--- src/rtl/univ_shift_reg_pkg.sv ---
// Shared definitions for the universal shift register: mode encodings and helpers.
package univ_shift_reg_pkg;

    typedef enum logic [1:0] {
        MODE_HOLD = 2'b00,
        MODE_SHR  = 2'b01,
        MODE_SHL  = 2'b10,
        MODE_LOAD = 2'b11
    } mode_e;

    // True for either shift direction; both advance the per-word shift count.
    function automatic logic is_shift(input mode_e m);
        return (m == MODE_SHR) || (m == MODE_SHL);
    endfunction

endpackage

--- src/rtl/univ_shift_reg_if.sv ---
// Control, data and status bundle of the universal shift register.
interface univ_shift_reg_if
    import univ_shift_reg_pkg::*;
#(
    parameter int unsigned WIDTH = 8
);
    localparam int unsigned CNT_W = $clog2(WIDTH + 1);

    logic             en;
    mode_e            mode;
    logic             sin_r;
    logic             sin_l;
    logic [WIDTH-1:0] pin;
    logic [WIDTH-1:0] pout;
    logic             sout_r;
    logic             sout_l;
    logic [CNT_W-1:0] cnt;
    logic             word_done;

    modport master (
        output en, mode, sin_r, sin_l, pin,
        input  pout, sout_r, sout_l, cnt, word_done
    );

    modport slave (
        input  en, mode, sin_r, sin_l, pin,
        output pout, sout_r, sout_l, cnt, word_done
    );

endinterface

--- src/rtl/univ_shift_reg_shift_cell.sv ---
// One register bit: 4:1 mux (hold / left neighbour / right neighbour / parallel bit)
// feeding an asynchronously reset flop.
module shift_cell
    import univ_shift_reg_pkg::*;
#(
    parameter logic RESET_BIT = 1'b0
) (
    input  logic  clk,
    input  logic  rst,
    input  logic  en,
    input  mode_e mode,
    input  logic  from_left,
    input  logic  from_right,
    input  logic  pin_bit,
    output logic  q
);

    logic d_c;

    always_comb begin
        d_c = q;
        case (mode)
            MODE_HOLD: d_c = q;
            MODE_SHR:  d_c = from_left;
            MODE_SHL:  d_c = from_right;
            MODE_LOAD: d_c = pin_bit;
            default:   d_c = q;
        endcase
    end

    always_ff @(posedge clk or posedge rst) begin
        if (rst) begin
            q <= RESET_BIT;
        end else if (en) begin
            q <= d_c;
        end
    end

endmodule

--- src/rtl/univ_shift_reg.sv ---
// Universal shift register: bit-cell datapath plus per-word shift counter and
// a one-cycle word_done pulse after the WIDTH-th shift.
module univ_shift_reg
    import univ_shift_reg_pkg::*;
#(
    parameter int unsigned      WIDTH     = 8,
    parameter logic [WIDTH-1:0] RESET_VAL = '0
) (
    input logic               clk,
    input logic               rst,
    univ_shift_reg_if.slave   bus
);

    localparam int unsigned      CNT_W = $clog2(WIDTH + 1);
    localparam logic [CNT_W-1:0] LAST  = CNT_W'(WIDTH - 1);

    logic [WIDTH-1:0] q;
    logic [WIDTH-1:0] shr_src;
    logic [WIDTH-1:0] shl_src;
    logic [CNT_W-1:0] cnt_q;
    logic             word_done_q;
    logic             shift_c;
    logic             load_c;
    logic             wrap_c;

    // Neighbour each bit takes from on a right / left shift.
    assign shr_src = {bus.sin_r, q[WIDTH-1:1]};
    assign shl_src = {q[WIDTH-2:0], bus.sin_l};

    for (genvar i = 0; i < WIDTH; i++) begin : g_cell
        shift_cell #(
            .RESET_BIT (RESET_VAL[i])
        ) u_cell (
            .clk        (clk),
            .rst        (rst),
            .en         (bus.en),
            .mode       (bus.mode),
            .from_left  (shr_src[i]),
            .from_right (shl_src[i]),
            .pin_bit    (bus.pin[i]),
            .q          (q[i])
        );
    end

    assign shift_c = bus.en && is_shift(bus.mode);
    assign load_c  = bus.en && (bus.mode == MODE_LOAD);
    assign wrap_c  = shift_c && (cnt_q == LAST);

    // A load always wins over the wrap and never raises word_done.
    always_ff @(posedge clk or posedge rst) begin
        if (rst) begin
            cnt_q       <= '0;
            word_done_q <= 1'b0;
        end else begin
            word_done_q <= wrap_c;
            if (load_c || wrap_c) begin
                cnt_q <= '0;
            end else if (shift_c) begin
                cnt_q <= cnt_q + CNT_W'(1);
            end
        end
    end

    assign bus.pout      = q;
    assign bus.sout_r    = q[0];
    assign bus.sout_l    = q[WIDTH-1];
    assign bus.cnt       = cnt_q;
    assign bus.word_done = word_done_q;

endmodule

--- src/flat_wrapper.sv ---
// flat-port wrapper written by rule: the top's interface ports become plain ports
module univ_shift_reg_flat import univ_shift_reg_pkg::*;
#(
    parameter int unsigned      WIDTH     = 8,
    parameter logic [WIDTH-1:0] RESET_VAL = '0
)
  (clk, rst, bus_en, bus_mode, bus_sin_r, bus_sin_l, bus_pin, bus_pout, bus_sout_r, bus_sout_l, bus_cnt, bus_word_done);
  univ_shift_reg_if #(.WIDTH(WIDTH)) bus_i ();
  input logic clk;
  input logic rst;
  input wire logic [$bits(bus_i.en)-1:0] bus_en;
  input wire logic [$bits(bus_i.mode)-1:0] bus_mode;
  input wire logic [$bits(bus_i.sin_r)-1:0] bus_sin_r;
  input wire logic [$bits(bus_i.sin_l)-1:0] bus_sin_l;
  input wire logic [$bits(bus_i.pin)-1:0] bus_pin;
  output wire logic [$bits(bus_i.pout)-1:0] bus_pout;
  output wire logic [$bits(bus_i.sout_r)-1:0] bus_sout_r;
  output wire logic [$bits(bus_i.sout_l)-1:0] bus_sout_l;
  output wire logic [$bits(bus_i.cnt)-1:0] bus_cnt;
  output wire logic [$bits(bus_i.word_done)-1:0] bus_word_done;
  assign bus_i.en = bus_en;
  assign bus_i.mode = bus_mode;
  assign bus_i.sin_r = bus_sin_r;
  assign bus_i.sin_l = bus_sin_l;
  assign bus_i.pin = bus_pin;
  assign bus_pout = bus_i.pout;
  assign bus_sout_r = bus_i.sout_r;
  assign bus_sout_l = bus_i.sout_l;
  assign bus_cnt = bus_i.cnt;
  assign bus_word_done = bus_i.word_done;
  univ_shift_reg #(.WIDTH(WIDTH), .RESET_VAL(RESET_VAL)) u_core (.clk(clk), .rst(rst), .bus(bus_i));
endmodule
--- config.mk ---
export PLATFORM = asap7
export DESIGN_NAME = univ_shift_reg_flat
export DESIGN_NICKNAME = d
export VERILOG_FILES = /design/src/rtl/univ_shift_reg_pkg.sv /design/src/rtl/univ_shift_reg_if.sv /design/src/rtl/univ_shift_reg_shift_cell.sv /design/src/rtl/univ_shift_reg.sv /design/src/flat_wrapper.sv
export SDC_FILE = /design/constraint.sdc
export NUM_CORES = 1
export LEC_CHECK = 0
export BUFFER_PORTS_ARGS = -buffer_cell BUFx2_ASAP7_75t_R
export CAP_MARGIN = 30
export CORE_MARGIN = 0.5
export CORE_UTILIZATION = 55
export CORNER = BC
export DETAILED_ROUTE_END_ITERATION = 10
export GPL_TIMING_DRIVEN = 0
export PLACE_DENSITY = 0.95
export REMOVE_ABC_BUFFERS = 1
export SKIP_LAST_GASP = 1
export SYNTH_ARGS = -nofsm -noshare
export SYNTH_HDL_FRONTEND = slang
export SYNTH_SLANG_ARGS = --single-unit
--- constraint.sdc ---
# times in ps, capacitances in fF
create_clock -name clk -period 185 [get_ports clk]
set_input_delay 9.25 -clock clk [delete_from_list [all_inputs] [get_ports clk]]
set_output_delay 9.25 -clock clk [all_outputs]
set_load 5 [all_outputs]
==> results of run 1 <==
## state kept, by name, indices dropped and copies added, names as in the netlist
name and count:
u_core.g_cell.u_cell.q 8, u_core.bus.cnt 4, u_core.bus.word_done 1
## where the power goes
part | internal [mW] | total [mW] | switching (mW) | leakage (nW)
Clock | 0.0287 | 0.0639 | 0.0352 | 0.174
Combinational | 0.0646 | 0.149 | 0.0844 | 5.25
Sequential | 0.103 | 0.116 | 0.0130 | 1.43
Total | 0.197 | 0.329 | 0.133 | 6.85
## metal layers
layer	track usage (%)	up-vias	wire, um	share of wire [%]
M6	0	0	0	0
M4	2.91	24	21	9.7
M5	4.83	0	14	6.5
M3	17.8	70	109	50
M2	17.8	479	70	32
M7	0	-	0	0
M1	-	353	-	-
## per-stage QoR
| stage | util [%] | hold WS [ps] | instances | instance area [um^2] |
|---|---|---|---|---|
| finish | 71.5 | 4.75 | 161 | 15.4 |
| global placement | 69.4 | 27.5 | 155 | 15.0 |
| CTS | 71.5 | 4.59 | 161 | 15.4 |
| floorplan | - | 5.02 | 92 | 11.9 |
| detailed placement | 69.4 | 28.3 | 155 | 15.0 |
| global route | 71.5 | 5.02 | 161 | 15.4 |
## worst max path at each step
| stage | start | endpoint | slack [ps] | depth (start not counted) |
|---|---|---|---|---|
| 2_1_floorplan | u_core.g_cell[1].u_cell.q | u_core.g_cell[2].u_cell.q | 50 | 4 |
| 3_3_place_gp | bus_mode[1] | u_core.bus.cnt[2] | 39 | 5 |
| 3_5_place_dp | bus_mode[1] | u_core.bus.cnt[2] | 37 | 5 |
| 4_1_cts | u_core.bus.cnt[0] | bus_cnt[0] | 45 | 2 |
| 5_1_grt | u_core.bus.cnt[0] | bus_cnt[0] | 41 | 2 |
| 6_report | u_core.bus.cnt[0] | bus_cnt[0] | 45 | 2 |
## critical path, stage by stage, from the launching register on
cell and delay (ps):
DFFASRHQNx1 57, INVx1 19, BUFx2 23
## cells in the final DEF (no fill, tap or decap)
cell type	n
OA211x2	2
AO22x1	8
NOR2x2	1
OA21x2	1
INVx2	1
XNOR2x2	1
AND3x1	4
DFFASRHQNx1	13
INVx1	16
OAI21x1	1
NAND2x1	2
AND2x2	9
BUFx2	35
TIEHIx1	13
AO22x2	4
OR4x1	1
AO31x2	1
AOI22x1	1
OR3x1	1
OR2x2	1
XOR2x1	1
AO21x1	9
AND5x2	1
## cells by family after synthesis
group	Yosys count	synth area share (%)
compound gates	27	26.2
xor+xnor	2	2.70
buf+inv	29	14.7
flops	13	39.7
other cells	1	0.353
simple gates	20	16.3
## cell type report
class                           instances  share of cell area, %
Multi-Input combinational cell         49                   36.4
Sequential cell                        13                   32.0
Timing Repair Buffer                   31                   14.7
Tap cell                               34                   6.43
Inverter                               17                   4.92
Tie cell                               13                   3.69
Clock buffer                            4                   1.89
==> qor.csv, run 1 <==
metric,value,unit
status,"finished, final reports clean",
setup_tns,0,ps
place_hpwl,171,um
fin_skew,2.24,ps
worstSetupStartpointType,flip-flop,
grt_max_degree,15,
rsz0062_at_grt,no,
track_usage,8.78,%
arrival,131,ps
cts.sinks,13,
setup_ws,45.1,ps
synth_area_leaders,"DFFASRHQNx1, AO22x1, AND2x2",
ir_drop,7.78,mV
cp-end-kind,output pin,
grt.overflow.total,0,
grt_pass1_vias,941,
die_h,5.75,um
worstReg2RegEnd,u_core.bus.cnt[2],
hold_class,in2async,
cts_buffer_depth,2,
post-place-ws,37.0,ps
wirelength,216,um
crit_fanout,4,
core_area,21.6,um^2
cts_tree,built,
synthFlopType,DFFASRHQNx1,
multi_input_area,5.61,um^2
min_period,140,ps
synth_top_area_share,39.7,%
synth_commonest_cells,"INVx1, DFFASRHQNx1, AND2x2, AO21x1, BUFx2",
slew_violations,0,
synth-async-reset-ratio,100,%
yosys_warnings,1,
clk_pin_slew,18,ps
die_area,33.1,um^2
detail_route.first_pass.iterations,2,
cts_resized,0,
max_freq,7.15,GHz
fillCellCount,113,
cp.required,176,ps
antenna_left,0,
vias_per_cell,5.75,
clk_latency,31,ps
numCtsBuffers,3,
vias,926,
htree_num_levels,1,
cts_setup_buffers,0,
rows,17,
worstMarginPinSlew,79.7,ps
synth_cells,92,
drv_cap,0,
io_buffer_count,29,
start_util,57.5,%
avgRoutedWirePerCell,1.34,um
synthToLayoutAreaGrowth,24.2,%
grt_first_pass_wirelength,371,um
io_pins,30,
netlist_area,12.4,um^2
clockRootBuffer,BUFx2,
avgSynthCellArea,0.135,um^2
p_total,329,uW
leakagePower,6.85,nW
fin_nets,143,
r2r_start,u_core.bus.cnt[0],
gp_congestion,0.526,
p_per_area,21400,mW/mm^2
n_antenna_cell,0,
period_share,75.6,%
synthDistinctLibCells,25,
synth_top_cell_by_area,DFFASRHQNx1,
drt_iter0_markers,5,
synth-seq-cells,13,
worstSetupPathType,reg2out,
rr_worst_depth,3,
synth_sequential_area_ratio,39.7,%
hold_buffers,2,
drc,0,
die_w,5.75,um
slew_headroom,75.1,%
regArea,4.93,um^2
setup_viol,0,
hold_viol,0,
rrSetupSlack,51,ps
drive_above_1_share,44.9,%
yosys.cell_count.top_type,INVx1,
(Power assumes the default switching activity.)
==> run 2: changes to the inputs <==
--- a/config.mk
+++ b/config.mk
@@ -5,14 +5,16 @@
 export SDC_FILE = /design/constraint.sdc
 export NUM_CORES = 1
 export LEC_CHECK = 0
+export ABC_AREA = 1
 export BUFFER_PORTS_ARGS = -buffer_cell BUFx2_ASAP7_75t_R
 export CAP_MARGIN = 30
+export CORE_ASPECT_RATIO = 0.6
 export CORE_MARGIN = 0.5
-export CORE_UTILIZATION = 55
+export CORE_UTILIZATION = 48
 export CORNER = BC
 export DETAILED_ROUTE_END_ITERATION = 10
 export GPL_TIMING_DRIVEN = 0
-export PLACE_DENSITY = 0.95
+export PLACE_DENSITY = 0.87
 export REMOVE_ABC_BUFFERS = 1
 export SKIP_LAST_GASP = 1
 export SYNTH_ARGS = -nofsm -noshare
==> constraint.sdc (replaced) <==
# times in ps, capacitances in fF
create_clock -name clk -period 128 [get_ports clk]
set_input_delay 6.4 -clock clk [delete_from_list [all_inputs] [get_ports clk]]
set_output_delay 6.4 -clock clk [all_outputs]
set_load 5 [all_outputs]
==> run 2 against run 1 <==
Compared with the run above: clock skew down 0.36 ps; die area increased by 29%; largest power group unchanged; critical path type unchanged; combinational power up 120%; clock-buffer cell count unchanged; routed wire length rose by 11%; setup slack worse by 42 ps; sequential share of layout area down 5.3 points.
==> qor.csv, run 2 <==
metric,value,unit,change
fin_nets,177,,+24%
cts_tree,built,,
clkPwrFrac,14.4,%,-5.0 points
n_antenna_cell,0,,unchanged
start_util,51.2,%,-6.3 points
die_area,42.7,um^2,+29%
synth_commonest_cells,"INVx1, NOR2x1, DFFASRHQNx1",,
swShare,43.7,%,+3.4 points
slew_headroom,73.7,%,-1.4 points
antenna_left,0,,unchanged
avgRoutedWirePerCell,1.25,um,-6.7%
final_cell_mix,"BUFx2, INVx1, NOR2x1",,
vias_per_cell,5.38,,-6.5%
drt_iter0_markers,1,,-4
status,"finished, final reports clean",,
grt.overflow.total,0,,unchanged
clockRootBuffer,BUFx2,,
cts_buffer_depth,2,,unchanged
leakagePower,8.97,nW,+31%
max_freq,8.00,GHz,
drv_cap,0,,unchanged
rr_worst_depth,4,,+1
track_usage,7.46,%,-1.3 points
slew_violations,0,,unchanged
rsz0062_at_grt,yes,,
placed_area,17.1,um^2,+14%
hold_viol,0,,unchanged
die_w,8.11,um,+41%
regMostFlops,u_core.g_cell.u_cell.q,,
switching_power,278,uW,+110%
layout_commonest_cell,BUFx2,,
yosys.cell_count.top_type,INVx1,,
synth_top_area_share,33.8,%,-5.9 points
ir_drop,4.77,mV,-39%
design_area,18.5,um^2,+20%
pwr-share-comb,51.7,%,+6.5 points
cp-end-kind,output pin,,
htree_num_levels,1,,unchanged
detail_route.first_pass.iterations,2,,unchanged
grt_max_degree,14,,-1
worstMarginPinSlew,84.1,ps,+4.35 ps
clk_latency,31,ps,about the same
synthDistinctLibCells,20,,-20%
io_pins,30,,unchanged
setup_viol,0,,unchanged
largest_reg_flops,8,,unchanged
whs_path_depth,4,,
fin_skew,1.88,ps,-0.358 ps
synth_cells,113,,+23%
drive_above_1_share,39.8,%,-5.1 points
grt_first_pass_wirelength,408,um,+10%
p_per_area,34500,mW/mm^2,+61%
crit_fanout,3,,-1
netlist_area,14.6,um^2,+17%
clk_pin_slew,18,ps,about the same
timing.hold.ws,0.887,ps,-3.86 ps
wirelength,239,um,+11%
worstSetupStartpointType,flip-flop,,
synth-async-reset-ratio,100,%,unchanged
cp.required,122,ps,-54 ps
worstSetupPathType,reg2out,,
period_share,97.7,%,
synth_top_cell_by_area,DFFASRHQNx1,,
synth-seq-cells,13,,unchanged
synthToLayoutAreaGrowth,26.7,%,
gp_congestion,0.514,,-2.2%
arrival,119,ps,-12 ps
yosys_warnings,1,,unchanged
synth_area_leaders,"DFFASRHQNx1, NOR3x1, NOR2x1",,
grt_pass1_vias,975,,+3.6%
seqPwrFrac,33.9,%,-1.5 points
synth_sequential_area_ratio,33.8,%,-5.9 points
synthFlopType,DFFASRHQNx1,,
die_h,5.27,um,-8.4%
vias,1027,,+11%
numCtsBuffers,3,,unchanged
io_buffer_count,29,,unchanged
intPower,358,uW,+82%
drc,0,,unchanged
hold_class,in2reg,,
place_hpwl,194,um,+13%
min_period,125,ps,
cts.sinks,13,,unchanged
avgSynthCellArea,0.129,um^2,-4.4%
utilization,64.9,%,-6.5 points
core_area,28.4,um^2,+32%
rows,15,,-2
## run 2: final timing paths
| kind | slack (ps) | to | startpoint |
|---|---|---|---|
| worst max-delay path | 3 | bus_cnt[1] | u_core.bus.cnt[1] |
| worst min-delay path | 0.9 | u_core.g_cell[4].u_cell.q | bus_pin[4] |
| worst max register to register | 4 | u_core.bus.cnt[2] | u_core.bus.cnt[0] |
| worst min register to register | 44 | u_core.bus.cnt[3] | u_core.bus.cnt[3] |
| max in group asynchronous | 109 | u_core.g_cell[0].u_cell.q | rst |
| min in group asynchronous | 3 | u_core.g_cell[4].u_cell.q | rst |
## run 2: layer usage
layer / wire, um / GRT usage, % / vias to the layer above
M1: - / - / 421
M2: 98 / 18.2 / 531
M3: 110 / 13.9 / 61
M4: 26 / 3.27 / 14
M5: 4 / 1.38 / 0
M6: 0 / 0 / 0
M7: 0 / 0 / -
## run 2: layout make-up
| type | instances | area [um^2] |
|---|---|---|
| Sequential cell | 13 | 4.93 |
| Fill cell | 155 | 9.97 |
| Tap cell | 30 | 0.875 |
| Tie cell | 13 | 0.569 |
| Timing Repair Buffer | 43 | 3.22 |
| Inverter | 21 | 0.948 |
| Clock buffer | 4 | 0.292 |
| Multi-Input combinational cell | 67 | 7.63 |
## run 2: stage by stage
stage / std cells / worst slack (ps) / total power [mW] / TNS, ps
floorplan: 114 / 5.17 / 0.450 / 0
global placement: 173 / -42.0 / 0.520 / -340
detailed placement: 173 / -44.0 / 0.525 / -365
CTS: 189 / 1.62 / 0.624 / 0
global route: 191 / -1.09 / 0.656 / -1.09
finish: 191 / 2.98 / 0.636 / 0
## run 2: worst max-delay path: stages, from the launching register on
cell and delay [ps]:
DFFASRHQNx1 50, INVx1 15, BUFx2 22
## run 2: power groups by stage
stage	clock [mW]	combinational, mW	sequential [mW]
finish	0.0916	0.329	0.216
global route	0.0972	0.341	0.218
CTS	0.0928	0.313	0.218
detailed placement	0	0.303	0.222
global placement	0	0.300	0.221
floorplan	0	0.233	0.217
## run 2: logic make-up (layout without fill, tap and decap cells)
kind of cell    after synthesis  in the layout  synth area share (%)
flops                        13             13                  33.8
simple gates                 44             44                  32.8
compound gates               19             19                  15.1
other cells                   1             13                 0.300
xor+xnor                      4              4                  4.40
buf+inv                      32             68                  13.5
## run 2: repair_timing
action,CTS,global route
setup buffers,3,2
pin swaps,1,0
setup endpoints to repair,5,3
gates resized for setup,0,1
endpoints found under the hold margin,21,0
hold buffers,9,0
==> run 3: changes to the inputs <==
--- a/config.mk
+++ b/config.mk
@@ -8,13 +8,13 @@
 export ABC_AREA = 1
 export BUFFER_PORTS_ARGS = -buffer_cell BUFx2_ASAP7_75t_R
 export CAP_MARGIN = 30
-export CORE_ASPECT_RATIO = 0.6
 export CORE_MARGIN = 0.5
 export CORE_UTILIZATION = 48
 export CORNER = BC
 export DETAILED_ROUTE_END_ITERATION = 10
 export GPL_TIMING_DRIVEN = 0
 export PLACE_DENSITY = 0.87
+export RECOVER_POWER = 25
 export REMOVE_ABC_BUFFERS = 1
 export SKIP_LAST_GASP = 1
 export SYNTH_ARGS = -nofsm -noshare
==> run 3 against run 2 <==
Compared with the run above: clock power rose by 2%; register-to-register slack barely moved; critical path depth did not move; design area rose by 4.3%; core utilization rose by 0.47 points; sequential share of layout area fell by 1.1 points; final cell count rose by 8.4%; first-iteration DRC count rose to 14 times the previous value; setup slack improved by 0.42 ps; clock-buffer cell count did not move.
==> qor.csv, run 3 (same netlist as run 2, synthesis figures left out) <==
metric,value,unit,change
status,"finished, final reports clean",,
grt_pass1_vias,1044,,+7.1%
setup_ws,3.40,ps,+0.424 ps
fin_nets,183,,+3.4%
die_h,6.51,um,+24%
p_per_area,34000,mW/mm^2,-1.4%
core_area,29.5,um^2,+3.6%
intPower,370,uW,+3.2%
ir_drop,13.0,mV,+170%
gp_congestion,0.472,,-8.2%
place_inst,183,,+5.8%
fin_skew,3.18,ps,+1.30 ps
track_usage,7.62,%,+0.16 points
cts_tree,built,,
crit_fanout,4,,+1
clk_pin_slew,20,ps,+2 ps
setup_tns,0,ps,unchanged
largest_reg_flops,8,,unchanged
slew_violations,0,,unchanged
worst_path_max_delay_cell,DFFASRHQNx1,,
seqPwrFrac,32.6,%,-1.3 points
swShare,43.5,%,-0.19 points
hold_class,in2reg,,
cts_resized,0,,unchanged
clk_latency,32,ps,about the same
start_util,49.5,%,-1.8 points
layout_commonest_cell,BUFx2,,
place_hpwl,186,um,-4.0%
die_w,6.51,um,-20%
regMostFlops,u_core.g_cell.u_cell.q,,
io_buffer_count,29,,unchanged
wirelength,250,um,+4.6%
max_freq,8.03,GHz,+0.34%
pwr-share-comb,53.1,%,+1.4 points
rows,20,,+5
drive_above_1_share,41.9,%,+2.2 points
fillCellCount,159,,+2.6%
min_period,125,ps,-0.424 ps
utilization,65.4,%,+0.47 points
clkPwrFrac,14.3,%,about the same
avgRoutedWirePerCell,1.21,um,-3.5%
antenna_left,0,,unchanged
multi_input_area,7.63,um^2,unchanged
grt_max_degree,14,,unchanged
numCtsBuffers,3,,unchanged
die_area,42.4,um^2,-0.86%
worstMarginPinSlew,81.2,ps,-2.86 ps
cp_top_family,flip-flops,,
vias_per_cell,5.27,,-2.0%
final_cell_mix,"BUFx2, INVx1, NOR2x1",,
n_antenna_cell,0,,unchanged
clockRootBuffer,BUFx2,,
drv_cap,0,,unchanged
switching_power,284,uW,+2.4%
drc,0,,unchanged
worstSetupPathType,reg2out,,
grt.overflow.total,0,,unchanged
io_pins,30,,unchanged
crit_chain,INVx1 > BUFx2,,
slew_headroom,74.6,%,+0.89 points
leakagePower,9.31,nW,+3.8%
hold_viol,0,,unchanged
cts_buffer_depth,2,,unchanged
rsz0062_at_grt,no,,
grt_first_pass_wirelength,414,um,+1.5%
period_share,97.3,%,-0.33 points
regArea,4.93,um^2,unchanged
htree_num_levels,1,,unchanged
detail_route.first_pass.iterations,2,,unchanged
synthToLayoutAreaGrowth,32.2,%,
cts.sinks,13,,unchanged
final_cells,207,,+8.4%
post-place-ws,-45.7,ps,-1.78 ps
p_total,654,uW,+2.8%
arrival,118,ps,about the same
worstSetupStartpointType,flip-flop,,
vias,1091,,+6.2%
drt_iter0_markers,14,,+13
cp-end-kind,output pin,,
setup_viol,0,,unchanged
path_buf_inv,2,,unchanged
slowest_delay,55,ps,+5 ps
cp.required,122,ps,about the same
[run 3: cell count changes in the layout (fill, tap and decap cells not counted)]
cell / previous run / this run
BUFx2: 41 / 46
BUFx6f: 0 / 1
[run 3: final timing paths]
check,from,endpoint,slack (ps),cells past startpoint
max in group asynchronous,rst,u_core.bus.cnt[0],110,3
hold / removal,bus_pin[3],u_core.g_cell[3].u_cell.q,1,4
setup / recovery,u_core.g_cell[2].u_cell.q,bus_pout[2],3,2
setup reg to reg,u_core.bus.cnt[0],u_core.bus.cnt[2],4,4
min in group asynchronous,rst,u_core.bus.cnt[3],2,3
hold reg to reg,u_core.bus.cnt[3],u_core.bus.cnt[3],45,1
[run 3: worst reg2reg max path: stages (launching register included)]
cell	delay, ps
DFFASRHQNx1	50
NOR2x1	17
AND2x2	20
AO21x1	17
NOR2x1	8
[run 3: layout make-up]
type | count | area share [%]
Multi-Input combinational cell | 67 | 39.6
Sequential cell | 13 | 25.6
Timing Repair Buffer | 49 | 19.4
Tie cell | 13 | 2.95
Inverter | 21 | 4.92
Tap cell | 40 | 6.06
Clock buffer | 4 | 1.51
[run 3: power groups by stage]
stage | Clock, mW | Sequential (mW) | Combinational (mW)
after detailed placement | 0 | 0.222 | 0.304
after global routing | 0.0987 | 0.217 | 0.361
final | 0.0936 | 0.214 | 0.347
after CTS | 0.0935 | 0.219 | 0.316
after global placement | 0 | 0.220 | 0.299
after floorplan | 0 | 0.217 | 0.233
[run 3: metrics by stage]
step           hold WS (ps)  cell area (um^2)
3_5_place_dp           23.0              17.4
6_report               1.06              19.3
2_1_floorplan          8.95              14.1
4_1_cts               0.881              18.7
3_3_place_gp           23.0              17.4
5_1_grt                1.71              19.3
[run 3: repair_timing]
item	CTS	global route
hold buffers	12	1
pin swaps	1	0
setup endpoints to repair	5	5
cloned	0	0
setup buffers	2	5
hold endpoints to repair	22	1
[run 3: layer usage]
metal | track usage [%] | wire length (um) | up-vias
M5 | 3.71 | 15 | 0
M2 | 16.9 | 90 | 577
M3 | 15.9 | 127 | 60
M6 | 0 | 0 | 0
M1 | - | - | 433
M7 | 0 | 0 | -
M4 | 0.902 | 17 | 21
